**src/rtl/imem_responder.sv**
```systemverilog
// ---------------------------------------------------------------------------
// imem_responder
//
// Instruction-side responder for the fetch stage. A single line buffer of
// LINE_WORDS words sits in front of a backing instruction memory. Hits
// return the addressed word one cycle after the address is presented, just
// like a synchronous-read memory. A miss raises i_stall, issues one
// line-aligned request over the valid/ready channel, then collects
// LINE_WORDS response beats in ascending word order before releasing the
// stall.
//
// Ports:
//   clk            clock, all state updates on the rising edge
//   rst_n          asynchronous active-low reset
//   i_addr         fetch address (bits [1:0] ignored)
//   hold           pipeline stalled elsewhere; instr must not change
//   invalidate     fence.i pulse; clears the line buffer
//   instr          word for the address presented in the previous cycle
//   i_stall        miss or fill in progress; fetch must hold its address
//   mem_req_valid  line request valid
//   mem_req_ready  backing memory accepts the request
//   mem_req_addr   line-aligned request address
//   mem_rsp_valid  response beat valid
//   mem_rsp_data   response beat data
// ---------------------------------------------------------------------------
module imem_responder #(
  parameter int          LINE_WORDS = 4,
  parameter logic [31:0] NOP_INSTR  = 32'h00000013
) (
  input  logic        clk,
  input  logic        rst_n,
  input  logic [31:0] i_addr,
  input  logic        hold,
  input  logic        invalidate,
  output logic [31:0] instr,
  output logic        i_stall,
  output logic        mem_req_valid,
  input  logic        mem_req_ready,
  output logic [31:0] mem_req_addr,
  input  logic        mem_rsp_valid,
  input  logic [31:0] mem_rsp_data
);

  localparam int IDX_W = $clog2(LINE_WORDS);
  localparam int OFF   = IDX_W + 2;
  localparam int TAG_W = 32 - OFF;
  localparam logic [IDX_W-1:0] LAST_IDX = IDX_W'(LINE_WORDS - 1);

  typedef enum logic [1:0] {
    IDLE,
    REQ,
    FILL
  } state_t;

  state_t             state_q, state_d;
  logic               line_valid_q, line_valid_d;
  logic [TAG_W-1:0]   line_tag_q, line_tag_d;
  logic [TAG_W-1:0]   miss_tag_q, miss_tag_d;
  logic [IDX_W-1:0]   cnt_q, cnt_d;
  logic               discard_q, discard_d;
  logic [31:0]        instr_q, instr_d;
  logic [31:0]        line_q [LINE_WORDS];
  logic [31:0]        line_d [LINE_WORDS];

  logic [TAG_W-1:0]   addr_tag;
  logic [IDX_W-1:0]   addr_idx;
  logic               hit;
  logic               last_beat;
  logic               unused_addr_bits;

  assign addr_tag         = i_addr[31:OFF];
  assign addr_idx         = i_addr[OFF-1:2];
  assign unused_addr_bits = ^i_addr[1:0];

  // A hit is only honoured while idle; during REQ/FILL the buffer is being
  // rewritten and the presented address is ignored.
  assign hit       = (state_q == IDLE) & line_valid_q & (addr_tag == line_tag_q);
  assign i_stall   = (state_q != IDLE) | ~hit;
  assign last_beat = mem_rsp_valid & (cnt_q == LAST_IDX);
  assign instr     = instr_q;

  // State register: control state is reset, line contents are not.
  always_ff @(posedge clk or negedge rst_n) begin
    if (!rst_n) begin
      state_q      <= IDLE;
      line_valid_q <= 1'b0;
      line_tag_q   <= '0;
      miss_tag_q   <= '0;
      cnt_q        <= '0;
      discard_q    <= 1'b0;
      instr_q      <= NOP_INSTR;
    end else begin
      state_q      <= state_d;
      line_valid_q <= line_valid_d;
      line_tag_q   <= line_tag_d;
      miss_tag_q   <= miss_tag_d;
      cnt_q        <= cnt_d;
      discard_q    <= discard_d;
      instr_q      <= instr_d;
    end
  end

  always_ff @(posedge clk) begin
    for (int i = 0; i < LINE_WORDS; i++) begin
      line_q[i] <= line_d[i];
    end
  end

  // Next-state logic. There is no abort path: once a request is issued the
  // whole line is consumed before returning to IDLE.
  always_comb begin
    state_d = state_q;
    case (state_q)
      IDLE: if (!hit)          state_d = REQ;
      REQ:  if (mem_req_ready) state_d = FILL;
      FILL: if (last_beat)     state_d = IDLE;
      default:                 state_d = IDLE;
    endcase
  end

  // FSM outputs. The request address comes straight from the latched miss
  // tag so it stays stable for the whole REQ wait.
  always_comb begin
    mem_req_valid = (state_q == REQ);
    mem_req_addr  = {miss_tag_q, {OFF{1'b0}}};
  end

  // Datapath updates for each state.
  always_comb begin
    line_valid_d = line_valid_q;
    line_tag_d   = line_tag_q;
    miss_tag_d   = miss_tag_q;
    cnt_d        = cnt_q;
    discard_d    = discard_q;
    instr_d      = instr_q;
    for (int i = 0; i < LINE_WORDS; i++) begin
      line_d[i] = line_q[i];
    end

    case (state_q)
      IDLE: begin
        if (hit && !hold) begin
          instr_d = line_q[addr_idx];
        end
        if (!hit) begin
          miss_tag_d = addr_tag;
        end
        if (invalidate) begin
          line_valid_d = 1'b0;
        end
      end

      REQ: begin
        // An invalidate while a line is in flight cannot cancel it, so it
        // is remembered and applied when the fill finishes.
        if (invalidate) begin
          discard_d = 1'b1;
        end
        if (mem_req_ready) begin
          cnt_d        = '0;
          line_valid_d = 1'b0;
        end
      end

      FILL: begin
        if (mem_rsp_valid) begin
          line_d[cnt_q] = mem_rsp_data;
          cnt_d         = cnt_q + IDX_W'(1);
        end
        if (last_beat) begin
          line_tag_d   = miss_tag_q;
          line_valid_d = ~discard_q & ~invalidate;
          discard_d    = 1'b0;
        end else if (invalidate) begin
          discard_d = 1'b1;
        end
      end

      default: begin
      end
    endcase
  end

endmodule

```
**config.mk**
```make
export PLATFORM = ihp-sg13g2
export DESIGN_NAME = imem_responder
export DESIGN_NICKNAME = d
export VERILOG_FILES = /design/src/rtl/imem_responder.sv
export SDC_FILE = /design/constraint.sdc
export NUM_CORES = 1
export LEC_CHECK = 0
export BUFFER_PORTS_ARGS = -buffer_cell sg13g2_buf_2
export CAP_MARGIN = 20
export CORE_UTILIZATION = 34
export CTS_BUF_LIST = sg13g2_buf_2
export CTS_CLUSTER_SIZE = 7
export DETAILED_ROUTE_END_ITERATION = 7
export PLACE_DENSITY = 0.56
export SLEW_MARGIN = 10
export SYNTH_ARGS = -nofsm -noshare
export SYNTH_HDL_FRONTEND = slang
export SYNTH_SLANG_ARGS = --single-unit
```
**constraint.sdc**
```tcl
create_clock -name clk -period 1.5 [get_ports clk]
set_clock_uncertainty 0.2 [all_clocks]
set_input_delay 0 -clock clk [delete_from_list [all_inputs] [get_ports clk]]
set_output_delay 0 -clock clk [all_outputs]
set_load 0.01 [all_outputs]
```
==> results of run 1 <==
==> through the flow <==
| stage | worst slack, ps | hold slack (ps) | TNS [ps] |
|---|---|---|---|
| 2_1_floorplan | 93.7 | -103 | 0 |
| 3_3_place_gp | -68.3 | 6.72 | -2440 |
| 3_5_place_dp | -97.8 | 6.78 | -3690 |
| 4_1_cts | -221 | 0.0213 | -4040 |
| 5_1_grt | -362 | 36.5 | -10570 |
| 6_report | -165 | 75.3 | -6090 |
==> what timing repair did <==
item / CTS / global route
pin swaps: 5 / 12
hold buffers: 134 / 2
setup buffers: 3 / 11
hold endpoints to repair: 267 / 2
resized for setup: 3 / 29
endpoints found under the setup margin: 61 / 67
==> worst paths after layout <==
check,startpoint,end
setup / recovery,line_tag_q[0],i_stall
hold / removal,invalidate,line_valid_q
setup reg to reg,line_tag_q[18],instr[28]
hold reg to reg,instr[18],instr[18]
max in group asynchronous,rst_n,line_tag_q[4]
min in group asynchronous,rst_n,miss_tag_q[6]
==> cell type report <==
| type | instances | share of cell area (%) |
|---|---|---|
| Clock buffer | 65 | 2.47 |
| Clock inverter | 24 | 0.547 |
| Inverter | 11 | 0.273 |
| Multi-Input combinational cell | 328 | 25.6 |
| Sequential cell | 222 | 45.5 |
| Tie cell | 132 | 4.01 |
| Timing Repair Buffer | 400 | 21.6 |
==> sequential cells by signal (all words and copies together) (netlist names) <==
| register | count |
|---|---|
| state_q | 2 |
| instr | 32 |
| cnt_q | 2 |
| miss_tag_q | 28 |
| line_tag_q | 28 |
| discard_q | 1 |
| line_valid_q | 1 |
| line_q | 128 |
==> cells in the final DEF, fill, tap and decap left out, types with 2 or more instances in the layout <==
cell type / n
sg13g2_nor2_1: 4
sg13g2_xnor2_1: 21
sg13g2_buf_2: 214
sg13g2_mux2_1: 216
sg13g2_buf_1: 77
sg13g2_buf_4: 8
sg13g2_buf_16: 9
sg13g2_nand2b_1: 2
sg13g2_dfrbpq_2: 5
sg13g2_tielo: 4
sg13g2_nand4_1: 6
sg13g2_nor4_1: 2
sg13g2_dfrbpq_1: 217
sg13g2_mux4_1: 32
sg13g2_inv_1: 34
sg13g2_and4_1: 3
sg13g2_buf_8: 21
sg13g2_and2_1: 2
sg13g2_xor2_1: 7
sg13g2_dlygate4sd3_1: 136
sg13g2_tiehi: 128
sg13g2_nand2_1: 5
sg13g2_nor3_2: 4
sg13g2_a21oi_1: 9
sg13g2_nor3_1: 5
sg13g2_nor4_2: 3
==> logic make-up (layout without fill, tap and decap cells) <==
| logic type | count (synthesis) | in the layout |
|---|---|---|
| xor+xnor | 28 | 28 |
| other cells | 2 | 132 |
| mux | 248 | 248 |
| simple gates | 40 | 40 |
| compound gates | 12 | 12 |
| buf+inv | 49 | 500 |
| flops | 222 | 222 |
==> worst max-delay path, cell delays in order, from the launching register on <==
cell and delay [ps]:
sg13g2_dfrbpq_1 200, sg13g2_xnor2_1 140, sg13g2_buf_1 110, sg13g2_nand4_1 120, sg13g2_nor4_2 180, sg13g2_nand4_1 140
sg13g2_buf_2 120
==> layer usage <==
layer / global-route usage [%] / wire (um) / up-vias / share of wire (%)
Metal5: 0 / 18 / - / 0.053
Metal3: 11.1 / 15800 / 31 / 47
Metal2: 15.0 / 17700 / 2753 / 52
Metal1: - / - / 3396 / -
Metal4: 0 / 165 / 4 / 0.49
==> report_power, final <==
| part | internal [mW] | total [mW] | switching [mW] |
|---|---|---|---|
| logic | 2.00 | 2.99 | 0.987 |
| clock network | 0.892 | 2.35 | 1.46 |
| registers | 9.85 | 10.4 | 0.534 |
| total | 12.7 | 15.7 | 2.98 |
==> impl_metrics.tcl, run 1 <==
set metrics [dict create \
    crit_arrival_ps 1470 \
    holdPathStages 6 \
    syn-mean-instance-area_um2 29.1 \
    firstDrtPassIters 4 \
    hold_class "input port to flip-flop" \
    timing.reg2reg.setup_slack_ps -150 \
    tap_cells 0 \
    multi_input_comb_area_um2 6120 \
    start_util_pct 34.7 \
    cts_htree_levels 3 \
    cts_tree "built" \
    critical_path_capture_point_type "output pin" \
    layout.area.seq_um2 10900 \
    status "finished with violations" \
    numClockSinks 222 \
    insertion_delay_ps 460 \
    syn-cell-area_um2 17500 \
    cap_violations 0 \
    grt_pass1_wl_um 51200 \
    ys_ff_latch 222 \
    syn2layout_area_growth_pct 36.8 \
    clkSlewWorstSetupHoldPaths_ps 60 \
    combinational_family_with_the_most_area_after_synthesis "multiplexers" \
    gr-total-overflow 0 \
    critPathKind "flip-flop to output pin" \
    cells_on_worst_reg2reg_path 8 \
    p_per_area_nw_per_um2 658 \
    failed_checks "setup timing" \
    drive_gt1_share_pct 22.7 \
    drt-total-wl_um 33700 \
    routed_via_density 5.23 \
    drt_iter0_drc 181 \
    die-area_um2 68500 \
    num_io_pins 136 \
    fin_crit_sh_pct 111 \
    clock_tree.buffer_depth 3 \
    placedCellCount 943 \
    hpwl_um 23800 \
    timing.final.setup_violations 73 \
    cts-buffers-inserted 62 \
    critical_path_required_ps 1300 \
    share_of_yosys_cell_area_claimed_by_the_top_area_cell_type_pct 62.2 \
    period_needed_ps 1670 \
    finish.net_count 1227 \
    diodes 0 \
    rsz0062_at_grt "true" \
    finalMaxSlewViolations 0 \
    core.rowCount 59 \
    num-fill-cells 2813 \
    power.static_leakage_nw 1840 \
    final_design_area_no_fill_um2 23900 \
    dieWidth_um 262 \
    tightest_slew_ps 267 \
    clock-root-buffer "sg13g2_buf_2" \
    gp_routability_congestion 0.490 \
    max-slew-margin-rel_pct 89.4 \
    synth_common_cells "sg13g2_dfrbpq_1, sg13g2_mux2_1, sg13g2_mux4_1, sg13g2_xnor2_1, sg13g2_buf_2" \
    synth_largest_area_cell "sg13g2_dfrbpq_1" \
    cp-start-kind "flip-flop" \
    synth-simple-area-share_pct 2.42 \
    grt_max_degree 9 \
    yosysMostFrequentCell "sg13g2_dfrbpq_1" \
    fin_util_pct 47.4 \
    fmax_mhz 601 \
    route.antenna.remaining_nets 0 \
    vias 6184 \
    finalWorstSetupSlack_ps -165 \
    post_synthesis_compound_gate_area_fraction_pct 0.675 \
    synth_ff_type "sg13g2_dfrbpq_1" \
    final_hold_violation_count 0 \
    track_usage_pct 6.45 \
    number_of_remaining_drc_errors 0 \
    path_max_fanout 2 \
    synth_cells 601 \
    grt_antenna_before_repair 1 \
    grt_pass1_vias 7114 \
    totalPowerFinal_mw 15.7 \
    fanout_violations 0 \
    core_um2 50400 \
    yosys.area_share.xor_xnor_pct 2.33 \
    final_cells 1182 \
    netlist-cell-type-count 31 \
    synth_warnings 1 \
    port-buffer-count 129 \
    die_y_um 262 \
    detailed_place.area_um2 20500 \
    ys_top_cells_by_area "sg13g2_dfrbpq_1, sg13g2_mux2_1, sg13g2_mux4_1, sg13g2_xnor2_1, sg13g2_buf_2" \
    fraction_of_synthesized_area_in_multiplexers_pct 29.4 \
    wl_per_cell_um 28.5 \
    proportion_of_synthesized_chip_area_in_sequential_cells_pct 62.2 \
    ir_drop_v 0.00503 \
]
Power figures use the tool's default switching activity.
==> run 2, diff against run 1 <==
--- a/config.mk
+++ b/config.mk
@@ -7,6 +7,7 @@
 export LEC_CHECK = 0
 export BUFFER_PORTS_ARGS = -buffer_cell sg13g2_buf_2
 export CAP_MARGIN = 20
+export CORE_ASPECT_RATIO = 2
 export CORE_UTILIZATION = 34
 export CTS_BUF_LIST = sg13g2_buf_2
 export CTS_CLUSTER_SIZE = 7
==> run 2 against run 1 <==
The run still ends with setup timing unresolved. Non-clock buffer count is 28 lower. Maximum frequency shrank 1.4%. First-iteration DRC count increased by 18%. Critical path depth unchanged. Die area grew 1.4%. Count of clock-buffer cells in the layout is 8 lower. Global-route usage is 0.26 points higher. Sequential power about the same.
==> impl_metrics.tcl, run 2 (synthesis results as in run 1) <==
set metrics [dict create \
    diodes 0 \
    max-slew-margin-rel_pct 89.9 \
    critical_path_capture_point_type "output pin" \
    core_um2 50800 \
    num_io_pins 136 \
    port-buffer-count 129 \
    hold_class "input port to flip-flop" \
    flip_flop_count_of_the_largest_register_after_layout 128 \
    gr-total-overflow 0 \
    cts_tree "built" \
    most_frequent_cells_in_the_layout "sg13g2_dfrbpq_1, sg13g2_mux2_1, sg13g2_buf_2, sg13g2_dlygate4sd3_1, sg13g2_tiehi" \
    dieWidth_um 195 \
    grt_antenna_before_repair 1 \
    die-area_um2 69500 \
    finalMaxSlewViolations 0 \
    routed_via_density 5.42 \
    critPathMaxStageDelay_ps 200 \
    post-place-ws_ps -139 \
    critical-path-top-delay-family "simple AND/OR/NAND/NOR gates" \
    firstDrtPassIters 4 \
    numClockSinks 222 \
    cts-buffers-inserted 56 \
    cts_htree_levels 3 \
    wl_per_cell_um 30.3 \
    cap_violations 0 \
    tap_cells 0 \
    timing.critical_path.cells "xnor2_1 > and2_1 > nand3b_1 > nor4_2 > nand4_1 > buf_2" \
    hpwl_um 25200 \
    path_buf_inv 1 \
    metal4RoutedLength_um 228 \
    core.rowCount 84 \
    period_needed_ps 1690 \
    status "finished with violations" \
    timing.reg2reg.setup_slack_ps -100 \
    track_usage_pct 6.71 \
    fanout_violations 0 \
    start_util_pct 34.4 \
    finish.net_count 1193 \
    die_y_um 356 \
    totalPowerFinal_mw 15.5 \
    fmax_mhz 592 \
    clkSlewWorstSetupHoldPaths_ps 60 \
    grt_pass1_wl_um 52100 \
    cp-start-kind "flip-flop" \
    rsz0062_at_grt "true" \
    p_per_area_nw_per_um2 663 \
    route.antenna.remaining_nets 0 \
    power.static_leakage_nw 1880 \
    largest_register "line_q" \
    critical_path.slowest_cell "sg13g2_dfrbpq_1" \
    path_max_fanout 2 \
    drive_gt1_share_pct 22.4 \
    clock-root-buffer "sg13g2_buf_2" \
    vias 6187 \
    syn2layout_area_growth_pct 33.7 \
    clock_tree.buffer_depth 3 \
    tightest_slew_ps 253 \
    fin_crit_sh_pct 113 \
    grt_max_degree 9 \
    wl_metal3_um 14800 \
    drt-total-wl_um 34600 \
    num-fill-cells 2888 \
    finalHoldWorstSlack_ps 64.4 \
    critical_path_required_ps 1300 \
    ir_drop_v 0.00406 \
    metal2Wirelength_um 19500 \
    insertion_delay_ps 490 \
    final_common_cell "sg13g2_dfrbpq_1" \
    grt_pass1_vias 6997 \
    gp_routability_congestion 0.510 \
    crit_arrival_ps 1490 \
    final_hold_violation_count 0 \
    timing.final.setup_violations 62 \
    failed_checks "setup timing" \
    drt_iter0_drc 214 \
    critPathKind "flip-flop to output pin" \
    number_of_remaining_drc_errors 0 \
    finalWorstSetupSlack_ps -190 \
]
## run 2: path summary, 6_finish.rpt
| path | from | depth (start not counted) | endpoint |
|---|---|---|---|
| setup / recovery | line_tag_q[13] | 6 | i_stall |
| hold / removal | invalidate | 6 | line_valid_q |
| setup reg to reg | line_tag_q[18] | 7 | instr[7] |
| hold reg to reg | discard_q | 2 | discard_q |
| max in group asynchronous | rst_n | 4 | instr[7] |
| min in group asynchronous | rst_n | 3 | miss_tag_q[15] |
## run 2: layout make-up
class	instances	area, um2	area share, %
clock inverters	20	118	0.505
multi-input cells	328	6110	26.1
clock buffers	57	517	2.21
repair buffers	372	4720	20.2
flip-flops and latches	222	10900	46.6
tie cells	132	958	4.10
inverters	11	65.3	0.280
## run 2: what timing repair did
action,4_1_cts,5_1_grt
setup endpoints to repair,62,76
setup buffers,5,4
pin swaps,10,9
endpoints found under the hold margin,316,0
hold buffers,134,0
resized for setup,14,7
## run 2: worst reg2reg max path: stages, from the launching register on
cell and delay (ps):
sg13g2_dfrbpq_1 200, sg13g2_xnor2_1 160, sg13g2_and4_1 210, sg13g2_and4_1 200
sg13g2_and3_1 150, sg13g2_buf_8 120, sg13g2_buf_8 100, sg13g2_mux2_1 150
## run 2: metal layers
| layer | part of all wire (%) | global-route usage, % | up-vias |
|---|---|---|---|
| Metal2 | 56 | 17.4 | 2824 |
| Metal1 | - | - | 3323 |
| Metal4 | 0.66 | 0 | 6 |
| Metal5 | 0.081 | 0 | - |
| Metal3 | 43 | 10.2 | 34 |
## run 2: power breakdown
part / internal [mW] / switching [mW] / total [mW]
Combinational: 1.90 / 0.987 / 2.89
Clock: 0.792 / 1.44 / 2.23
Sequential: 9.83 / 0.545 / 10.4
## run 2: per-stage QoR
| step | utilization [%] | std cells | TNS, ps | instance area (um2) |
|---|---|---|---|---|
| after floorplan | - | 731 | 0 | 18400 |
| after global placement | 40.0 | 924 | -5280 | 20300 |
| after detailed placement | 40.0 | 924 | -4620 | 20300 |
| after CTS | 45.9 | 1139 | -6980 | 23300 |
| after global routing | 46.0 | 1142 | -8270 | 23400 |
| final | 46.0 | 1142 | -3460 | 23400 |
